Note: the PDK is modified. The flow below ran on ASAP7 with modified .lib files, in which the cells' delays, pin capacitances and power were randomly rescaled. The results are therefore not those of the original ASAP7. The other PDK files (.lef, .gds, wire RC) are unchanged.

==> config.mk <==
export PLATFORM = asap7
export DESIGN_NAME = mem_stage
export DESIGN_NICKNAME = d
export VERILOG_FILES = /design/src/rtl/mem_stage.sv
export SDC_FILE = /design/constraint.sdc
export NUM_CORES = 1
export LEC_CHECK = 0
export ABC_AREA = 1
export BUFFER_PORTS_ARGS = -buffer_cell BUFx2_ASAP7_75t_R
export CAP_MARGIN = 10
export CORE_MARGIN = 1
export CORE_UTILIZATION = 49
export CORNER = TC
export DETAILED_ROUTE_END_ITERATION = 8
export GPL_TIMING_DRIVEN = 0
export MAX_ROUTING_LAYER = M5
export PLACE_DENSITY_LB_ADDON = 0.3
export SLEW_MARGIN = 20
export SYNTH_ARGS = -nofsm -noshare
export SYNTH_HDL_FRONTEND = slang
export SYNTH_SLANG_ARGS = --single-unit
export TC_NLDM_LIB_FILES = /design/modified/asap7sc7p5t_AO_RVT_TT_nldm_211120.lib /design/modified/asap7sc7p5t_INVBUF_RVT_TT_nldm_220122.lib /design/modified/asap7sc7p5t_OA_RVT_TT_nldm_211120.lib /design/modified/asap7sc7p5t_SIMPLE_RVT_TT_nldm_211120.lib /design/modified/asap7sc7p5t_SEQ_RVT_TT_nldm_220123.lib
==> constraint.sdc <==
# times in ps, capacitances in fF
create_clock -name clk -period 240 [get_ports clk]
set_clock_uncertainty 20 [all_clocks]
set_input_delay 36 -clock clk [delete_from_list [all_inputs] [get_ports clk]]
set_output_delay 36 -clock clk [all_outputs]
set_load 0.5 [all_outputs]
==> src/rtl/mem_stage.sv <==
// Memory stage: dual-slot BRAM access, writeback registers and the subcore Fetch handshake FSM.
// Optional build macro MEM_FETCH_TIMEOUT_EN adds a REQ-state timeout with a sticky fetch_timeout flag.
module mem_stage #(
    parameter int SUBCORE_NUM   = 4,
    parameter int FETCH_TIMEOUT = 255
) (
    input  logic        clk,
    input  logic        rstn,
    input  logic        interlock,
    input  logic [31:0] pc_from_exec,
    input  logic [63:0] inst_from_exec,
    input  logic [31:0] u_addr_from_exec,
    input  logic [31:0] l_addr_from_exec,
    input  logic [31:0] u_sdata_from_exec,
    input  logic [31:0] l_sdata_from_exec,
    input  logic [4:0]  u_rt_from_exec,
    input  logic [4:0]  l_rt_from_exec,
    input  logic [3:0]  fetch_core_from_exec,
    output logic [31:0] mem_addra,
    output logic [31:0] mem_addrb,
    output logic [31:0] mem_dina,
    output logic [31:0] mem_dinb,
    output logic        mem_wea,
    output logic        mem_web,
    output logic        fetch_req,
    output logic [3:0]  fetch_core,
    input  logic        fetch_ack,
    output logic        fetch_stall,
    output logic [31:0] pc_to_wb,
    output logic [63:0] inst_to_wb,
    output logic [3:0]  fetch_core_to_wb,
    output logic [4:0]  u_rt_to_wb,
    output logic [4:0]  l_rt_to_wb,
    output logic        fetch_timeout
);

    localparam logic [5:0]  OP_STORE   = 6'h2b;
    localparam logic [5:0]  OP_FETCH   = 6'h3e;
    localparam logic [31:0] CORE_LIMIT = 32'(SUBCORE_NUM);

    typedef enum logic [1:0] {
        ST_IDLE = 2'd0,
        ST_REQ  = 2'd1,
        ST_DONE = 2'd2
    } state_t;

    state_t      state_r;
    state_t      state_nxt_s;
    logic        u_store_s;
    logic        l_store_s;
    logic        u_fetch_s;
    logic        l_fetch_s;
    logic        core_ok_s;
    logic        advance_s;
    logic        timeout_hit_s;
    logic [63:0] inst_wb_s;

    assign u_store_s = (inst_from_exec[63:58] == OP_STORE);
    assign l_store_s = (inst_from_exec[31:26] == OP_STORE);
    assign u_fetch_s = (inst_from_exec[63:58] == OP_FETCH);
    assign l_fetch_s = (inst_from_exec[31:26] == OP_FETCH);
    assign core_ok_s = ({28'd0, fetch_core_from_exec} < CORE_LIMIT);

    // An out-of-range Fetch never handshakes, so it must not stall the pipe either.
    assign fetch_stall = u_fetch_s && core_ok_s && (state_r != ST_DONE);
    assign advance_s   = !interlock && !fetch_stall;

    assign mem_addra = u_addr_from_exec;
    assign mem_addrb = l_addr_from_exec;
    assign mem_dina  = u_sdata_from_exec;
    assign mem_dinb  = l_sdata_from_exec;
    assign mem_wea   = rstn && u_store_s && advance_s;
    // Same-address dual store: the upper slot wins, lower write is dropped.
    assign mem_web   = rstn && l_store_s && advance_s &&
                       !(u_store_s && (u_addr_from_exec == l_addr_from_exec));

    assign fetch_req = (state_r == ST_REQ);

    // Instruction word forwarded to writeback with invalid Fetch slots squashed.
    always_comb begin
        inst_wb_s = inst_from_exec;
        if (u_fetch_s && !core_ok_s) begin
            inst_wb_s[63:32] = 32'd0;
        end else begin
            inst_wb_s[63:32] = inst_from_exec[63:32];
        end
        if (l_fetch_s) begin
            inst_wb_s[31:0] = 32'd0;
        end else begin
            inst_wb_s[31:0] = inst_from_exec[31:0];
        end
    end

    // Writeback-stage pipeline registers.
    always_ff @(posedge clk or negedge rstn) begin
        if (!rstn) begin
            pc_to_wb         <= 32'd0;
            inst_to_wb       <= 64'd0;
            fetch_core_to_wb <= 4'd0;
            u_rt_to_wb       <= 5'd0;
            l_rt_to_wb       <= 5'd0;
        end else if (advance_s) begin
            pc_to_wb         <= pc_from_exec;
            inst_to_wb       <= inst_wb_s;
            fetch_core_to_wb <= fetch_core_from_exec;
            u_rt_to_wb       <= u_rt_from_exec;
            l_rt_to_wb       <= l_rt_from_exec;
        end
    end

    // Fetch FSM next-state logic; only DONE is gated by interlock.
    always_comb begin
        state_nxt_s = state_r;
        case (state_r)
            ST_IDLE: begin
                if (u_fetch_s && core_ok_s) begin
                    state_nxt_s = ST_REQ;
                end else begin
                    state_nxt_s = ST_IDLE;
                end
            end
            ST_REQ: begin
                if (fetch_ack || timeout_hit_s) begin
                    state_nxt_s = ST_DONE;
                end else begin
                    state_nxt_s = ST_REQ;
                end
            end
            ST_DONE: begin
                if (!interlock) begin
                    state_nxt_s = ST_IDLE;
                end else begin
                    state_nxt_s = ST_DONE;
                end
            end
            default: state_nxt_s = ST_IDLE;
        endcase
    end

    // FSM state register and captured subcore index for the request.
    always_ff @(posedge clk or negedge rstn) begin
        if (!rstn) begin
            state_r    <= ST_IDLE;
            fetch_core <= 4'd0;
        end else begin
            state_r <= state_nxt_s;
            if ((state_r == ST_IDLE) && (state_nxt_s == ST_REQ)) begin
                fetch_core <= fetch_core_from_exec;
            end
        end
    end

`ifdef MEM_FETCH_TIMEOUT_EN
    localparam int TW = $clog2(FETCH_TIMEOUT + 1);

    logic [TW-1:0] to_cnt_r;
    logic          timeout_r;

    assign timeout_hit_s = (state_r == ST_REQ) && (to_cnt_r == TW'(FETCH_TIMEOUT - 1));
    assign fetch_timeout = timeout_r;

    // REQ-cycle counter and sticky timeout flag; an ack in the final cycle is not a timeout.
    always_ff @(posedge clk or negedge rstn) begin
        if (!rstn) begin
            to_cnt_r  <= '0;
            timeout_r <= 1'b0;
        end else begin
            if ((state_r == ST_REQ) && (state_nxt_s == ST_REQ)) begin
                to_cnt_r <= to_cnt_r + TW'(1);
            end else begin
                to_cnt_r <= '0;
            end
            if (timeout_hit_s && !fetch_ack) begin
                timeout_r <= 1'b1;
            end
        end
    end
`else
    logic [31:0] unused_timeout_s;

    assign unused_timeout_s = 32'(FETCH_TIMEOUT);
    assign timeout_hit_s    = 1'b0;
    assign fetch_timeout    = 1'b0;
`endif

endmodule
==> asap7_excerpts/config.mk <==
# From asap7/config.mk (excerpt)
# A value set with ?= is a default, which the design's own settings replace.
export DONT_USE_CELLS          = *x1p*_ASAP7* *xp*_ASAP7*
export DONT_USE_CELLS          += SDF* ICG*
export MIN_ROUTING_LAYER       ?= M2
export MIN_CLK_ROUTING_LAYER   ?= M4
export MAX_ROUTING_LAYER       ?= M7
==> asap7_excerpts/tech.lef <==
# From asap7/lef/asap7_tech_1x_201209.lef (excerpt)
LAYER M1
  TYPE ROUTING ;
  DIRECTION VERTICAL ;
  PITCH 0.036 ;
  WIDTH 0.018 ;
END M1
LAYER M2
  TYPE ROUTING ;
  DIRECTION HORIZONTAL ;
  WIDTH 0.018 ;
  PITCH 0.045 0.036 ;
END M2
LAYER M3
  TYPE ROUTING ;
  DIRECTION VERTICAL ;
  PITCH 0.036 ;
  WIDTH 0.018 ;
END M3
LAYER M4
  TYPE ROUTING ;
  DIRECTION HORIZONTAL ;
  PITCH 0.048 ;
  WIDTH 0.024 ;
END M4
LAYER M5
  TYPE ROUTING ;
  DIRECTION VERTICAL ;
  PITCH 0.048 ;
  WIDTH 0.024 ;
END M5
LAYER M6
  TYPE ROUTING ;
  DIRECTION HORIZONTAL ;
  PITCH 0.064 ;
  WIDTH 0.032 ;
END M6
LAYER M7
  TYPE ROUTING ;
  DIRECTION VERTICAL ;
  PITCH 0.064 ;
  WIDTH 0.032 ;
  TYPE ROUTING ;
  DIRECTION VERTICAL ;
END M7
# From asap7/lef/asap7sc7p5t_28_R_1x_220121a.lef (excerpt)
SITE asap7sc7p5t
  CLASS CORE ;
  SIZE 0.054 BY 0.270 ;
END asap7sc7p5t
==> asap7_excerpts/setRC.tcl <==
# From asap7/setRC.tcl (excerpt)
# kohm/um and fF/um, for estimates until the routed wires are extracted.
set_layer_rc -layer M2 -resistance 4.62311E-02 -capacitance 1.84542E-01
set_layer_rc -layer M3 -resistance 3.63251E-02 -capacitance 1.53955E-01
set_layer_rc -layer M4 -resistance 2.03083E-02 -capacitance 1.89434E-01
set_layer_rc -layer M5 -resistance 1.93005E-02 -capacitance 1.71593E-01
set_layer_rc -layer M6 -resistance 1.18619E-02 -capacitance 1.76146E-01
set_layer_rc -layer M7 -resistance 1.25311E-02 -capacitance 1.47030E-01
set_wire_rc -signal -resistance 3.23151E-02 -capacitance 1.73323E-01
set_wire_rc -clock -resistance 5.13971E-02 -capacitance 1.44549E-01
==> asap7_excerpts/modified/cells.lib <==
/* modified .lib (not the original values) */
/* Excerpt of the modified library that the flow read. It holds, for a selection of cell families,
   the type with the most total area after synthesis of the first run. Some cells of the worst setup
   path after layout of the first run are included. Delay tables are given for some arcs of that
   path, cut to the rows and columns near its slews and loads. The other tables are samples, cut to
   their first index points. All files have the units and conditions of the first. Other cells,
   attributes and tables are omitted. */
/* /design/modified/asap7sc7p5t_AO_RVT_TT_nldm_211120.lib (modified) */
library (asap7sc7p5t_AO_RVT_TT_nldm_211120) {
  delay_model : table_lookup;
  capacitive_load_unit (1,ff);
  leakage_power_unit : "1pW";
  time_unit : "1ps";
  voltage_unit : "1V";
  input_threshold_pct_fall : 50;
  input_threshold_pct_rise : 50;
  nom_voltage : 0.7;
  output_threshold_pct_fall : 50;
  output_threshold_pct_rise : 50;
  slew_lower_threshold_pct_fall : 10;
  slew_lower_threshold_pct_rise : 10;
  slew_upper_threshold_pct_fall : 90;
  slew_upper_threshold_pct_rise : 90;
  lu_table_template (delay_template_7x7_x1) {
    variable_1 : input_net_transition;
    variable_2 : total_output_net_capacitance;
  }
  cell (AO22x1_ASAP7_75t_R) {
    area : 0.13122;
    leakage_power () {
      value : 89.9335;
    }
    pin (Y) {
      direction : output;
      function : "(A1 * A2) + (B1 * B2)";
      timing () {
        related_pin : "A1";
        timing_sense : positive_unate;
        timing_type : combinational;
        cell_rise (delay_template_7x7_x1) {
          index_1 ("5, 10, 20");
          index_2 ("0.72, 1.44");
          values ( \
            "18.7136, 21.9094", \
            "19.7679, 22.9612", \
            "21.8233, 25.0093" \
          );
        }
      }
    }
    pin (A1) {
      direction : input;
      capacitance : 0.410615;
    }
    pin (A2) {
      direction : input;
      capacitance : 0.449434;
    }
    pin (B1) {
      direction : input;
      capacitance : 0.436625;
    }
    pin (B2) {
      direction : input;
      capacitance : 0.465786;
    }
  }
}
/* /design/modified/asap7sc7p5t_INVBUF_RVT_TT_nldm_220122.lib (modified) */
library (asap7sc7p5t_INVBUF_RVT_TT_nldm_211120) {
  lu_table_template (delay_template_7x7_x1) {
    variable_1 : input_net_transition;
    variable_2 : total_output_net_capacitance;
  }
  cell (BUFx2_ASAP7_75t_R) {
    area : 0.0729;
    leakage_power () {
      value : 114.598;
    }
    pin (Y) {
      direction : output;
      function : "A";
    }
    pin (A) {
      direction : input;
      capacitance : 0.518251;
    }
  }
  cell (BUFx6f_ASAP7_75t_R) {
    area : 0.1458;
    pin (Y) {
      direction : output;
      function : "A";
      timing () {
        related_pin : "A";
        timing_sense : positive_unate;
        timing_type : combinational;
        cell_fall (delay_template_7x7_x1) {
          index_1 ("5, 10");
          index_2 ("2.88, 5.76");
          values ( \
            "12.8432, 14.6645", \
            "14.3255, 16.1483" \
          );
        }
      }
    }
    pin (A) {
      direction : input;
      capacitance : 1.16678;
    }
  }
  cell (INVx1_ASAP7_75t_R) {
    area : 0.04374;
    leakage_power () {
      value : 39.9039;
    }
    pin (Y) {
      direction : output;
      function : "!A";
      timing () {
        related_pin : "A";
        timing_sense : negative_unate;
        timing_type : combinational;
        cell_rise (delay_template_7x7_x1) {
          index_1 ("10, 20");
          index_2 ("0.72, 1.44");
          values ( \
            "6.26354, 8.36345", \
            "8.3471, 10.9934" \
          );
        }
      }
    }
    pin (A) {
      direction : input;
      capacitance : 0.613729;
    }
  }
}
/* /design/modified/asap7sc7p5t_SIMPLE_RVT_TT_nldm_211120.lib (modified) */
library (asap7sc7p5t_SIMPLE_RVT_TT_nldm_211120) {
  lu_table_template (delay_template_7x7_x1) {
    variable_1 : input_net_transition;
    variable_2 : total_output_net_capacitance;
  }
  power_lut_template (power_template_7x7_x1) {
    variable_1 : input_transition_time;
    variable_2 : total_output_net_capacitance;
  }
  cell (AND2x2_ASAP7_75t_R) {
    area : 0.08748;
    leakage_power () {
      value : 67.4037;
    }
    pin (Y) {
      direction : output;
      function : "(A * B)";
    }
    pin (A) {
      direction : input;
      capacitance : 0.478493;
    }
    pin (B) {
      direction : input;
      capacitance : 0.521059;
    }
  }
  cell (AND2x4_ASAP7_75t_R) {
    area : 0.1458;
    pin (Y) {
      direction : output;
      function : "(A * B)";
      timing () {
        related_pin : "A";
        timing_sense : positive_unate;
        timing_type : combinational;
        cell_fall (delay_template_7x7_x1) {
          index_1 ("5, 10, 20, 40");
          index_2 ("2.88, 5.76, 11.52");
          values ( \
            "14.276, 16.5565, 20.4641", \
            "15.5685, 17.8537, 21.7626", \
            "18.3146, 20.6126, 24.5012", \
            "23.2697, 25.5661, 29.5253" \
          );
        }
      }
    }
    pin (A) {
      direction : input;
      capacitance : 1.01259;
    }
    pin (B) {
      direction : input;
      capacitance : 0.976553;
    }
  }
  cell (NAND2x2_ASAP7_75t_R) {
    area : 0.1458;
    leakage_power () {
      value : 113.132;
    }
    pin (Y) {
      direction : output;
      function : "(!A) + (!B)";
      internal_power () {
        related_pin : "B";
        rise_power (power_template_7x7_x1) {
          index_1 ("5, 10");
          index_2 ("1.44, 2.88");
          values ( \
            "0.291068, 0.302235", \
            "0.279485, 0.289837" \
          );
        }
      }
    }
    pin (A) {
      direction : input;
      capacitance : 2.53711;
    }
    pin (B) {
      direction : input;
      capacitance : 2.69217;
    }
  }
  cell (NAND3x2_ASAP7_75t_R) {
    area : 0.2916;
    pin (Y) {
      direction : output;
      function : "(!A) + (!B) + (!C)";
      timing () {
        related_pin : "A";
        timing_sense : negative_unate;
        timing_type : combinational;
        cell_fall (delay_template_7x7_x1) {
          index_1 ("5, 10, 20");
          index_2 ("1.44, 2.88");
          values ( \
            "5.24349, 6.76392", \
            "6.31853, 7.82143", \
            "7.82395, 9.80388" \
          );
        }
      }
    }
    pin (A) {
      direction : input;
      capacitance : 3.48987;
    }
    pin (B) {
      direction : input;
      capacitance : 3.41137;
    }
    pin (C) {
      direction : input;
      capacitance : 3.14776;
    }
  }
  cell (NOR2x1_ASAP7_75t_R) {
    area : 0.08748;
    leakage_power () {
      value : 63.1884;
    }
    pin (Y) {
      direction : output;
      function : "(!A * !B)";
      timing () {
        related_pin : "B";
        timing_sense : negative_unate;
        timing_type : combinational;
        cell_fall (delay_template_7x7_x1) {
          index_1 ("10, 20, 40");
          index_2 ("1.44, 2.88, 5.76");
          values ( \
            "8.88711, 12.6625, 19.8496", \
            "11.4223, 15.2976, 22.5602", \
            "15.0723, 20.1773, 28.0232" \
          );
        }
      }
      internal_power () {
        related_pin : "B";
        rise_power (power_template_7x7_x1) {
          index_1 ("5, 10");
          index_2 ("0.72, 1.44");
          values ( \
            "0.152814, 0.155809", \
            "0.14797, 0.152578" \
          );
        }
      }
    }
    pin (A) {
      direction : input;
      capacitance : 1.0314;
    }
    pin (B) {
      direction : input;
      capacitance : 1.0477;
    }
  }
  cell (OR3x1_ASAP7_75t_R) {
    area : 0.08748;
    leakage_power () {
      value : 41.4903;
    }
    pin (Y) {
      direction : output;
      function : "(A) + (B) + (C)";
      timing () {
        related_pin : "A";
        timing_sense : positive_unate;
        timing_type : combinational;
        cell_rise (delay_template_7x7_x1) {
          index_1 ("5, 10, 20");
          index_2 ("0.72, 1.44");
          values ( \
            "11.0429, 13.5829", \
            "12.4337, 14.969", \
            "14.82, 17.3614" \
          );
        }
      }
    }
    pin (A) {
      direction : input;
      capacitance : 0.739386;
    }
    pin (B) {
      direction : input;
      capacitance : 0.691328;
    }
    pin (C) {
      direction : input;
      capacitance : 0.691685;
    }
  }
  cell (TIEHIx1_ASAP7_75t_R) {
    area : 0.04374;
    leakage_power () {
      value : 0.438416;
    }
    pin (H) {
      direction : output;
      function : "1";
    }
  }
  cell (XNOR2x2_ASAP7_75t_R) {
    area : 0.16038;
    leakage_power () {
      value : 146.653;
    }
    pin (Y) {
      direction : output;
      function : "(A * B) + (!A * !B)";
      timing () {
        related_pin : "A";
        timing_sense : positive_unate;
        timing_type : combinational;
        when : "B";
        cell_rise (delay_template_7x7_x1) {
          index_1 ("5, 10");
          index_2 ("1.44, 2.88");
          values ( \
            "18.9925, 22.1977", \
            "19.9939, 23.1987" \
          );
        }
      }
    }
    pin (A) {
      direction : input;
      capacitance : 1.14773;
    }
    pin (B) {
      direction : input;
      capacitance : 1.10961;
    }
  }
}
/* /design/modified/asap7sc7p5t_SEQ_RVT_TT_nldm_220123.lib (modified) */
library (asap7sc7p5t_SEQ_RVT_TT_nldm_220123) {
  lu_table_template (delay_template_7x7) {
    variable_1 : input_net_transition;
    variable_2 : total_output_net_capacitance;
  }
  power_lut_template (passive_power_template_7x1) {
    variable_1 : input_transition_time;
  }
  cell (DFFASRHQNx1_ASAP7_75t_R) {
    area : 0.37908;
    leakage_power () {
      value : 181.79;
    }
    pin (QN) {
      direction : output;
      function : "IQN";
      timing () {
        related_pin : "CLK";
        timing_sense : non_unate;
        timing_type : rising_edge;
        cell_fall (delay_template_7x7) {
          index_1 ("5, 10, 20, 40");
          index_2 ("0.72, 1.44, 2.88");
          values ( \
            "36.0982, 40.1118, 46.3791", \
            "37.2792, 41.302, 47.5723", \
            "39.5958, 43.6197, 49.8913", \
            "43.4998, 47.5285, 53.802" \
          );
        }
      }
    }
    pin (CLK) {
      direction : input;
      capacitance : 0.629543;
      internal_power () {
        when : "(!D * !RESETN * !SETN * !QN)";
        rise_power (passive_power_template_7x1) {
          index_1 ("5, 10, 20");
          values ( \
            "0.154868, 0.153183, 0.150352" \
          );
        }
      }
    }
    pin (D) {
      direction : input;
      capacitance : 0.763883;
    }
    pin (RESETN) {
      direction : input;
      capacitance : 1.00611;
    }
    pin (SETN) {
      direction : input;
      capacitance : 1.46805;
    }
    ff (IQN,IQNN) {
      clear : "!SETN";
      clocked_on : "CLK";
      next_state : "!D";
      preset : "!RESETN";
    }
  }
}
# results with the modified .lib
-- Cells and area after synthesis of the first run, for the excerpt's cell types
- cells by type (cell ; count ; total area (um^2)):
    DFFASRHQNx1 ; 116 ; 43.973
    NOR2x1 ; 183 ; 16.009
    NAND2x2 ; 91 ; 13.268
    BUFx2 ; 135 ; 9.842
    INVx1 ; 187 ; 8.179
    XNOR2x2 ; 24 ; 3.849
    AND2x2 ; 8 ; 0.700
    NAND3x2 ; 1 ; 0.292
    AND2x4 ; 1 ; 0.146
    AO22x1 ; 1 ; 0.131
    OR3x1 ; 1 ; 0.087
    TIEHIx1 ; 1 ; 0.044
    types not in the excerpt (15) ; 261 ; 32.018
    total ; 1010 ; 128.537

-- Slew, load and delay along the final worst setup path of the first run
Loads are pin plus wire capacitance. Wire resistance can move a delay away from a plain table lookup.
- kind: flip-flop to output port
- clock arrival at the launching flip-flop: 65.3 ps
- arcs (cell ; timing arc ; transitions ; input wire delay (ps) ; input slew (ps) ; fanout ; load (fF) ; arc delay (ps) ; arrival at the output (ps)):
    DFFASRHQNx1 ; CLK->QN ; rise->fall ; 0.0 ; 12.5 ; 2 ; 1.56 ; 42.4 ; 107.7
    INVx1 ; A->Y ; fall->rise ; 0.2 ; 19.8 ; 1 ; 1.13 ; 9.8 ; 117.7
    NOR2x1 ; B->Y ; rise->fall ; 0.1 ; 11.1 ; 2 ; 1.94 ; 10.4 ; 128.1
    INVx2 ; A->Y ; fall->rise ; 0.2 ; 16.0 ; 1 ; 3.50 ; 10.4 ; 138.8
    NAND3x2 ; A->Y ; rise->fall ; 0.2 ; 13.8 ; 2 ; 1.79 ; 7.3 ; 146.2
    AND2x4 ; A->Y ; fall->fall ; 0.1 ; 11.3 ; 2 ; 3.13 ; 16.0 ; 162.4
    BUFx12f ; A->Y ; fall->fall ; 0.3 ; 7.7 ; 2 ; 2.46 ; 12.8 ; 175.5
    AND3x4 ; A->Y ; fall->fall ; 0.5 ; 5.3 ; 1 ; 1.58 ; 16.3 ; 192.2
    BUFx6f ; A->Y ; fall->fall ; 0.2 ; 7.3 ; 1 ; 1.16 ; 12.4 ; 204.8
- arrival time: 205.0 ps
- data required time: 184.0 ps
- slack: -21.0 ps

# results with the modified .lib
==> results of run 1 <==
registers in the layout, indices dropped and copies added (netlist names):
signal,count
fetch_core,4
state_r,2
pc_to_wb,32
l_rt_to_wb,5
u_rt_to_wb,5
inst_to_wb,64
fetch_core_to_wb,4
per-layer routing:
metal  GRT usage  routed length, um  vias to the layer above
M2         0.229               1030                     5372
M4        0.0548                407                      281
M7             -                  0                        -
M5        0.0555                277                        0
M6             -                  0                        0
M3         0.287               1790                      803
M1             -                  -                     4219
power by group through the flow:
stage	Clock, uW	Combinational (uW)	Sequential [uW]
2_1_floorplan	0	350	330
3_3_place_gp	0	547	333
3_5_place_dp	0	556	333
4_1_cts	610	634	329
5_1_grt	627	670	333
6_report	604	641	330
metrics by stage:
step | power [uW] | hold slack [ps]
floorplan | 681 | 1.40
global placement | 880 | 28.7
detailed placement | 890 | 29.6
CTS | 1570 | 0.361
global route | 1630 | 0.953
finish | 1570 | 2.71
cells in the final DEF (no fill, tap or decap), types with 2 or more instances in the layout:
cell	n
BUFx2	830
AND2x2	8
NOR3x1	4
NOR2x2	98
INVx2	64
XNOR2x2	24
XOR2x2	8
AND3x4	2
DFFASRHQNx1	116
NOR2x1	183
INVx3	5
NAND3x1	3
BUFx6f	3
NAND2x2	91
INVx1	187
BUFx10	16
NAND2x1	56
BUFx24	2
INVx5	3
BUFx12f	22
AND3x1	2
BUFx3	9
TIEHIx1	116
INVx4	2
worst paths after layout:
kind	slack, ps	end	cells past startpoint
max in group asynchronous	86	l_rt_to_wb[0]	4
min	3	inst_to_wb[28]	6
max	-21	mem_wea	8
max reg2reg	7	u_rt_to_wb[3]	12
min reg2reg	29	fetch_core[2]	2
min in group asynchronous	4	inst_to_wb[16]	3
what timing repair did:
item                                    in CTS  in global routing
hold buffers                               274                  0
endpoints found under the setup margin       3                 65
setup buffers                                7                  1
hold endpoints to repair                   142                  0
resized for setup                            4                  6
pin swaps                                    2                  0
gates cloned                                 0                  2
critical path: cells and delay by family, from the launching register on:
family / cells / cell delay [ps]
buf+inv: 4 / 45
flops: 1 / 42
simple gates: 4 / 50
layout make-up:
type                            count  area [um^2]
Buffer                            158         15.5
Inverter                          247         11.7
Tie cell                          117         5.12
Clock inverter                     14         1.05
Multi-Input combinational cell    486         57.0
Clock buffer                       17         3.37
Timing Repair Buffer              709         53.0
Tap cell                          118         3.44
Sequential cell                   116         44.0
Fill cell                        1189         63.1
cells by family after synthesis:
family | after synthesis
and+or+nand+nor | 452
buffers and inverters | 406
other | 2
DFF | 116
xor gates and xnor gates | 32
AOI/OAI and AO/OA | 2
==> results.txt, run 1 <==
Largest net degree at the start of global routing: 51
Switching Share: 0.418
Synth unique cells: 27
Initial Util: 0.500
DP Area: 169 um^2
Max_cap viols: 0
Hold crit path type: in2reg
Dpl ws: -18.0 ps
Arrival time worst endpoint: 205 ps
Post-synth top cells: INVx1, NOR2x1, BUFx2
Share of layout cells above drive strength 1: 0.639
Worst Tran Pin Value: 221 ps
Pwr Density: 8110 nW/um^2
Final wirelength: 3500 um
Worst r2r src: state_r[0]
Final ANT Viol Nets: 0
Clock share of power: 0.383
TritonCTS clock tree: done
Area of the mapped netlist: 129 um^2
Design area: 194 um^2
Clock Latency Late Sink: 66 ps
Compound-Gate Fraction of Synth Area: 0.00193
Worst Path Required: 184 ps
Worst-path cell chain: INVx1 -> NOR2x1 -> INVx2 -> NAND3x2 -> AND2x4 -> BUFx12f -> AND3x4 -> BUFx6f
Core area: 257 um^2
Setup CP Type: reg2out
Post-synthesis simple-gate area fraction: 0.402
Seq/Total Area, Yosys: 0.342
Comb power frac: 0.407
1st-iter DRT viols: 93
Slew HR: 0.311
Status: finished with violations
Vert. Die Dim: 18.2 um
Worst stage delay on the critical path: 42 ps
Die area: 331 um^2
Final Max Slew Viols: 0
YS warnings: 1
Hold path start: inst_from_exec[28]
Dpl cells: 1,668
Vias: 10,675
Vias in the first global route: 11,355
Peak supply drop: 5.15 mV
Post-synth top area share: 0.342
Floorplan row count: 59
Dominant cell type by area after synthesis: DFFASRHQNx1
Final TNS setup: -34.8 ps
Fin crit share: 1.09
Clk sink count: 116
Slowest cell on crit path: DFFASRHQNx1
Syn avg cell area: 0.127 um^2
Setup ws final: -21.0 ps
Critical Path End Type: output pin
WL/cell: 1.77 um
Switching power: 659 uW
Most common cell in the netlist: INVx1
GR Overflow Total: 0
All-Layer GR Usage: 0.168
Die width: 18.2 um
Main combinational cell family by area after synthesis: simple AND/OR/NAND/NOR gates
Failing checks: setup timing
CP max FO: 2
Unrepaired setup endpoints after global routing: yes
I/O pins: 489
F_max: 3.83 GHz
Deepest clock path buffer count: 2
Nets@finish: 2,094
Vias per cell: 5.39
Root Buffer: BUFx4
Post-layout minimum cycle time: 261 ps
CTS HTree Levels: 4
Critical path origin: state_r[0]
FFs w/ async S/R, synth: 1.00
Clock-pin slew on the worst setup and hold paths: 13 ps
Layout area overhead: 51.0%
# DRC: 0
Area contributors post-synth: DFFASRHQNx1, NOR2x1, NOR2x2, NAND2x2, BUFx2
CTS Buf Count: 17
Final hold violation count: 0
GP Congestion: 0.717
Register share of total power: 0.210
Final HPWL DP: 2540 um
Utilization after layout: 0.755
Number of synthesized register bits: 116
Adder-cell share of the synthesized area: 0
# setup viols final: 2
# diodes: 0
Leakage: 0.112 uW
Xor/xnor cell area share of the yosys netlist: 0.0399
DRT Pass-1 Iters: 4
Main synth FF type: DFFASRHQNx1
Non-filler cells, final: 1,982
Internal: 916 uW
# port buffers: 423
First-pass GRT wire length: 5380 um
Post-Syn Instances: 1,010
Startpoint Class: flop
No activity file was read; power rests on OpenSTA's default activity.
==> run 2, diff against run 1 <==
--- a/config.mk
+++ b/config.mk
@@ -15,6 +15,7 @@
 export GPL_TIMING_DRIVEN = 0
 export MAX_ROUTING_LAYER = M5
 export PLACE_DENSITY_LB_ADDON = 0.3
+export SETUP_SLACK_MARGIN = 20.0
 export SLEW_MARGIN = 20
 export SYNTH_ARGS = -nofsm -noshare
 export SYNTH_HDL_FRONTEND = slang
# results with the modified .lib
==> results.txt, run 2 (same netlist as run 1, synthesis figures left out) <==
Internal: 935 uW
I/O pins: 489
Critical Path End Type: output pin
Register share of total power: 0.201
Nets@finish: 2,101
Total power: 1640 uW
# diodes: 0
Top flop regs: inst_to_wb: 64 flops, pc_to_wb: 32 flops
Initial Util: 0.500
Clk sink count: 116
Failing checks: setup timing
Final wirelength: 3640 um
Setup CP Type: reg2out
All-Layer GR Usage: 0.169
Floorplan row count: 59
Pwr Density: 8290 nW/um^2
Switching Share: 0.430
Most frequent cells in the layout: BUFx2, INVx1, NOR2x1
Setup ws final: -34.7 ps
Root Buffer: BUFx4
Core area: 257 um^2
Final Max Slew Viols: 0
Final Hold Slack: 2.27 ps
Vert. Die Dim: 18.2 um
WL/cell: 1.83 um
# DRC: 0
Die area: 331 um^2
Fin crit share: 1.14
Dpl ws: -19.3 ps
WL M4: 421 um
Unrepaired setup endpoints after global routing: yes
Post-layout minimum cycle time: 275 ps
# setup viols final: 3
Clock share of power: 0.402
Register with the most flip-flops: inst_to_wb
Hold crit path type: in2reg
Max_cap viols: 0
Utilization after layout: 0.769
Final hold violation count: 0
Max FFs per register: 64
Leakage: 0.115 uW
FF-to-FF setup slack: 11 ps
GR Overflow Total: 0
Slew HR: 0.553
Comb power frac: 0.397
GP Congestion: 0.714
Die width: 18.2 um
M3 wire length: 1890 um
Share of layout cells above drive strength 1: 0.642
Clock Latency Late Sink: 65 ps
First-pass GRT wire length: 5390 um
Peak supply drop: 6.30 mV
DRT Pass-1 Iters: 4
# port buffers: 423
TritonCTS clock tree: done
M2 WL: 1050 um
Startpoint Class: flop
Vias in the first global route: 11,288
CTS HTree Levels: 4
Layout area overhead: 53.9%
Vias per cell: 5.38
1st-iter DRT viols: 141
Most common cell after layout, fill and taps aside: BUFx2
Deepest clock path buffer count: 2
CP max FO: 2
Switching power: 705 uW
Worst Tran Pin Value: 143 ps
F_max: 3.64 GHz
Status: finished with violations
CTS Buf Count: 17
Filler cells: 1,150
Final HPWL DP: 2560 um
Worst Path Required: 184 ps
Largest net degree at the start of global routing: 51
Arrival time worst endpoint: 219 ps
Vias: 10,698
Final ANT Viol Nets: 0
Clock-pin slew on the worst setup and hold paths: 13 ps
## run 2: what timing repair did
action                     4_1_cts  5_1_grt
setup endpoints to repair        5      111
hold buffers                   275        1
gates resized for setup          3       25
setup buffers                    6        2
hold endpoints to repair       155        1
cloned                           0        6
pin swaps                        1        1
## run 2: critical path: stages, from the launching register on
cell and delay (ps):
DFFASRHQNx1 43, INVx1 10, NOR2x1 10, INVx2 10, NAND3x2 7, AND2x4 16
BUFx12f 13, BUFx12f 12, AND3x4 16, BUFx6f 12
## run 2: cell type report
| cell class | instances | area, um^2 | share of cell area |
|---|---|---|---|
| buffer | 159 | 15.9 | 0.0806 |
| tie | 117 | 5.12 | 0.0259 |
| timing repair buffer | 715 | 54.3 | 0.275 |
| clock buffer | 17 | 3.37 | 0.0170 |
| sequential | 116 | 44.0 | 0.222 |
| tap | 118 | 3.44 | 0.0174 |
| multi-input combinational | 486 | 57.0 | 0.288 |
| inverter | 247 | 11.7 | 0.0593 |
| clock inverter | 15 | 2.93 | 0.0148 |
## run 2: worst paths after layout
kind / to / cells past startpoint / from
worst max-delay path: mem_wea / 9 / state_r[0]
worst min-delay path: inst_to_wb[59] / 6 / inst_from_exec[59]
worst max register to register: inst_to_wb[23] / 10 / state_r[0]
worst min register to register: fetch_core[2] / 2 / fetch_core[2]
max in group asynchronous: pc_to_wb[30] / 4 / rstn
min in group asynchronous: inst_to_wb[13] / 3 / rstn
## run 2: metal layers
| layer | track usage | vias to the layer above | part of all wire |
|---|---|---|---|
| M7 | - | - | 0 |
| M4 | 0.0557 | 275 | 0.12 |
| M5 | 0.0544 | 0 | 0.075 |
| M6 | - | 0 | 0 |
| M3 | 0.289 | 806 | 0.52 |
| M1 | - | 4234 | - |
| M2 | 0.234 | 5383 | 0.29 |
## run 2: power by group through the flow
stage / registers [uW] / clock network (uW) / logic [uW]
6_report: 330 / 660 / 650
5_1_grt: 332 / 684 / 681
4_1_cts: 329 / 664 / 635
3_5_place_dp: 334 / 0 / 556
3_3_place_gp: 334 / 0 / 546
2_1_floorplan: 330 / 0 / 350
## run 2: metrics by stage
step | std cells | TNS (ps) | cell area [um^2]
2_1_floorplan | 1125 | 0 | 134
5_1_grt | 1990 | -97.2 | 198
3_5_place_dp | 1668 | -28.2 | 169
4_1_cts | 1981 | -59.1 | 196
6_report | 1990 | -69.0 | 198
3_3_place_gp | 1666 | -5550 | 168
==> run 3, diff against run 2 <==
--- a/config.mk
+++ b/config.mk
@@ -14,7 +14,7 @@
 export DETAILED_ROUTE_END_ITERATION = 8
 export GPL_TIMING_DRIVEN = 0
 export MAX_ROUTING_LAYER = M5
-export PLACE_DENSITY_LB_ADDON = 0.3
+export PLACE_DENSITY = 0.91
 export SETUP_SLACK_MARGIN = 20.0
 export SLEW_MARGIN = 20
 export SYNTH_ARGS = -nofsm -noshare
# results with the modified .lib
==> results.txt, run 3 (same netlist as run 1, synthesis figures left out) <==
Vias: 11,231
Die width: 18.2 um
# DRC: 0
Layout area overhead: 54.1%
Setup CP Type: reg2out
Startpoint Class: flop
CTS Buf Count: 17
Register area: 44.0 um^2
Final HPWL DP: 2670 um
TritonCTS clock tree: done
WL/cell: 2.09 um
First-pass GRT wire length: 6110 um
# diodes: 0
# setup viols final: 3
Share of layout cells above drive strength 1: 0.642
Core area: 257 um^2
CTS HTree Levels: 4
Arrival time worst endpoint: 221 ps
Final ANT Viol Nets: 0
Design area: 198 um^2
1st-iter DRT viols: 189
Vias in the first global route: 12,102
Peak supply drop: 7.27 mV
Hold crit path type: in2reg
Max_cap viols: 0
# port buffers: 423
Setup ws final: -36.9 ps
Floorplan row count: 59
Final wirelength: 4150 um
All-Layer GR Usage: 0.195
Max FFs per register: 64
F_max: 3.61 GHz
Die area: 331 um^2
I/O pins: 489
Area of the multi-input gates: 57.0 um^2
Unrepaired setup endpoints after global routing: yes
Slew HR: 0.553
CP max FO: 2
DRT Pass-1 Iters: 4
Filler cells: 892
Worst stage delay on the critical path: 43 ps
DP Area: 169 um^2
Final Max Slew Viols: 0
Top flop regs: inst_to_wb: 64 flops, pc_to_wb: 32 flops
Most frequent cells in the layout: BUFx2, INVx1, NOR2x1
Status: finished with violations
Clock Latency Late Sink: 66 ps
Clock-pin slew on the worst setup and hold paths: 15 ps
Top cell by count, worst path: BUFx12f
Post-layout minimum cycle time: 277 ps
Critical Path End Type: output pin
Final Hold Slack: 1.20 ps
Failing checks: setup timing
Pwr Density: 8400 nW/um^2
Final TNS setup: -82.3 ps
Deepest clock path buffer count: 2
Final hold violation count: 0
Worst-path cell chain: INVx1 -> NOR2x1 -> INVx2 -> NAND3x2 -> AND2x4 -> BUFx12f -> BUFx12f -> AND3x4 -> BUFx6f
Initial Util: 0.500
Fin crit share: 1.15
Register with the most flip-flops: inst_to_wb
Slowest cell on crit path: DFFASRHQNx1
Root Buffer: BUFx4
Most common cell after layout, fill and taps aside: BUFx2
Vias per cell: 5.65
Leakage: 0.115 uW
GP Congestion: 0.722
Largest net degree at the start of global routing: 27
Nets@finish: 2,099
Worst Tran Pin Value: 143 ps
Clk sink count: 116
Worst Path Required: 184 ps
GR Overflow Total: 0
Vert. Die Dim: 18.2 um
-- run 3: critical path: cells and delay by family, from the launching register on --
kind | cells | cell delay (ps)
buffers and inverters | 5 | 59
DFF | 1 | 43
and+or+nand+nor | 4 | 50
-- run 3: metrics by stage --
step                      worst slack [ps]   util  cells  power [uW]
final                                -36.9  0.770   1988        1660
after CTS                            -40.5  0.764   1981        1640
after global routing                 -45.1  0.770   1988        1710
after detailed placement             -58.2  0.656   1668         892
after floorplan                       20.9      -   1125         681
after global placement                -224  0.653   1666         878
-- run 3: timing repair --
item,in CTS,in global routing
resized for setup,6,27
hold endpoints to repair,181,0
setup endpoints to repair,45,114
hold buffers,275,0
cloned,1,5
pin swaps,2,3
setup buffers,5,2
-- run 3: path summary, 6_finish.rpt --
| check | start | to | slack, ps | cells after the start |
|---|---|---|---|---|
| max in group asynchronous | rstn | inst_to_wb[7] | 139 | 4 |
| min in group asynchronous | rstn | pc_to_wb[14] | 2 | 3 |
| max | state_r[0] | mem_wea | -37 | 9 |
| min reg2reg | fetch_core[2] | fetch_core[2] | 29 | 2 |
| max reg2reg | state_r[0] | inst_to_wb[11] | 6 | 10 |
| min | inst_from_exec[61] | inst_to_wb[61] | 1 | 6 |
-- run 3: where the power goes --
| group | leakage [uW] | total [uW] | switching (uW) | internal (uW) |
|---|---|---|---|---|
| clock network | 0.00570 | 669 | 346 | 323 |
| registers | 0.0130 | 332 | 32.5 | 300 |
| logic | 0.0963 | 663 | 350 | 313 |
-- run 3: area by class of cell --
class,count,area share
Tie cell,117,0.0258
Buffer,159,0.0803
Clock buffer,17,0.0170
Tap cell,118,0.0174
Multi-Input combinational cell,486,0.288
Timing Repair Buffer,713,0.274
Sequential cell,116,0.222
Clock inverter,15,0.0163
Inverter,247,0.0594
-- run 3: routing by layer --
metal  GRT usage  wire length (um)
M5        0.0706               337
M4        0.0532               478
M3         0.353              2250
M6             -                 0
M7             -                 0
M2         0.249              1090
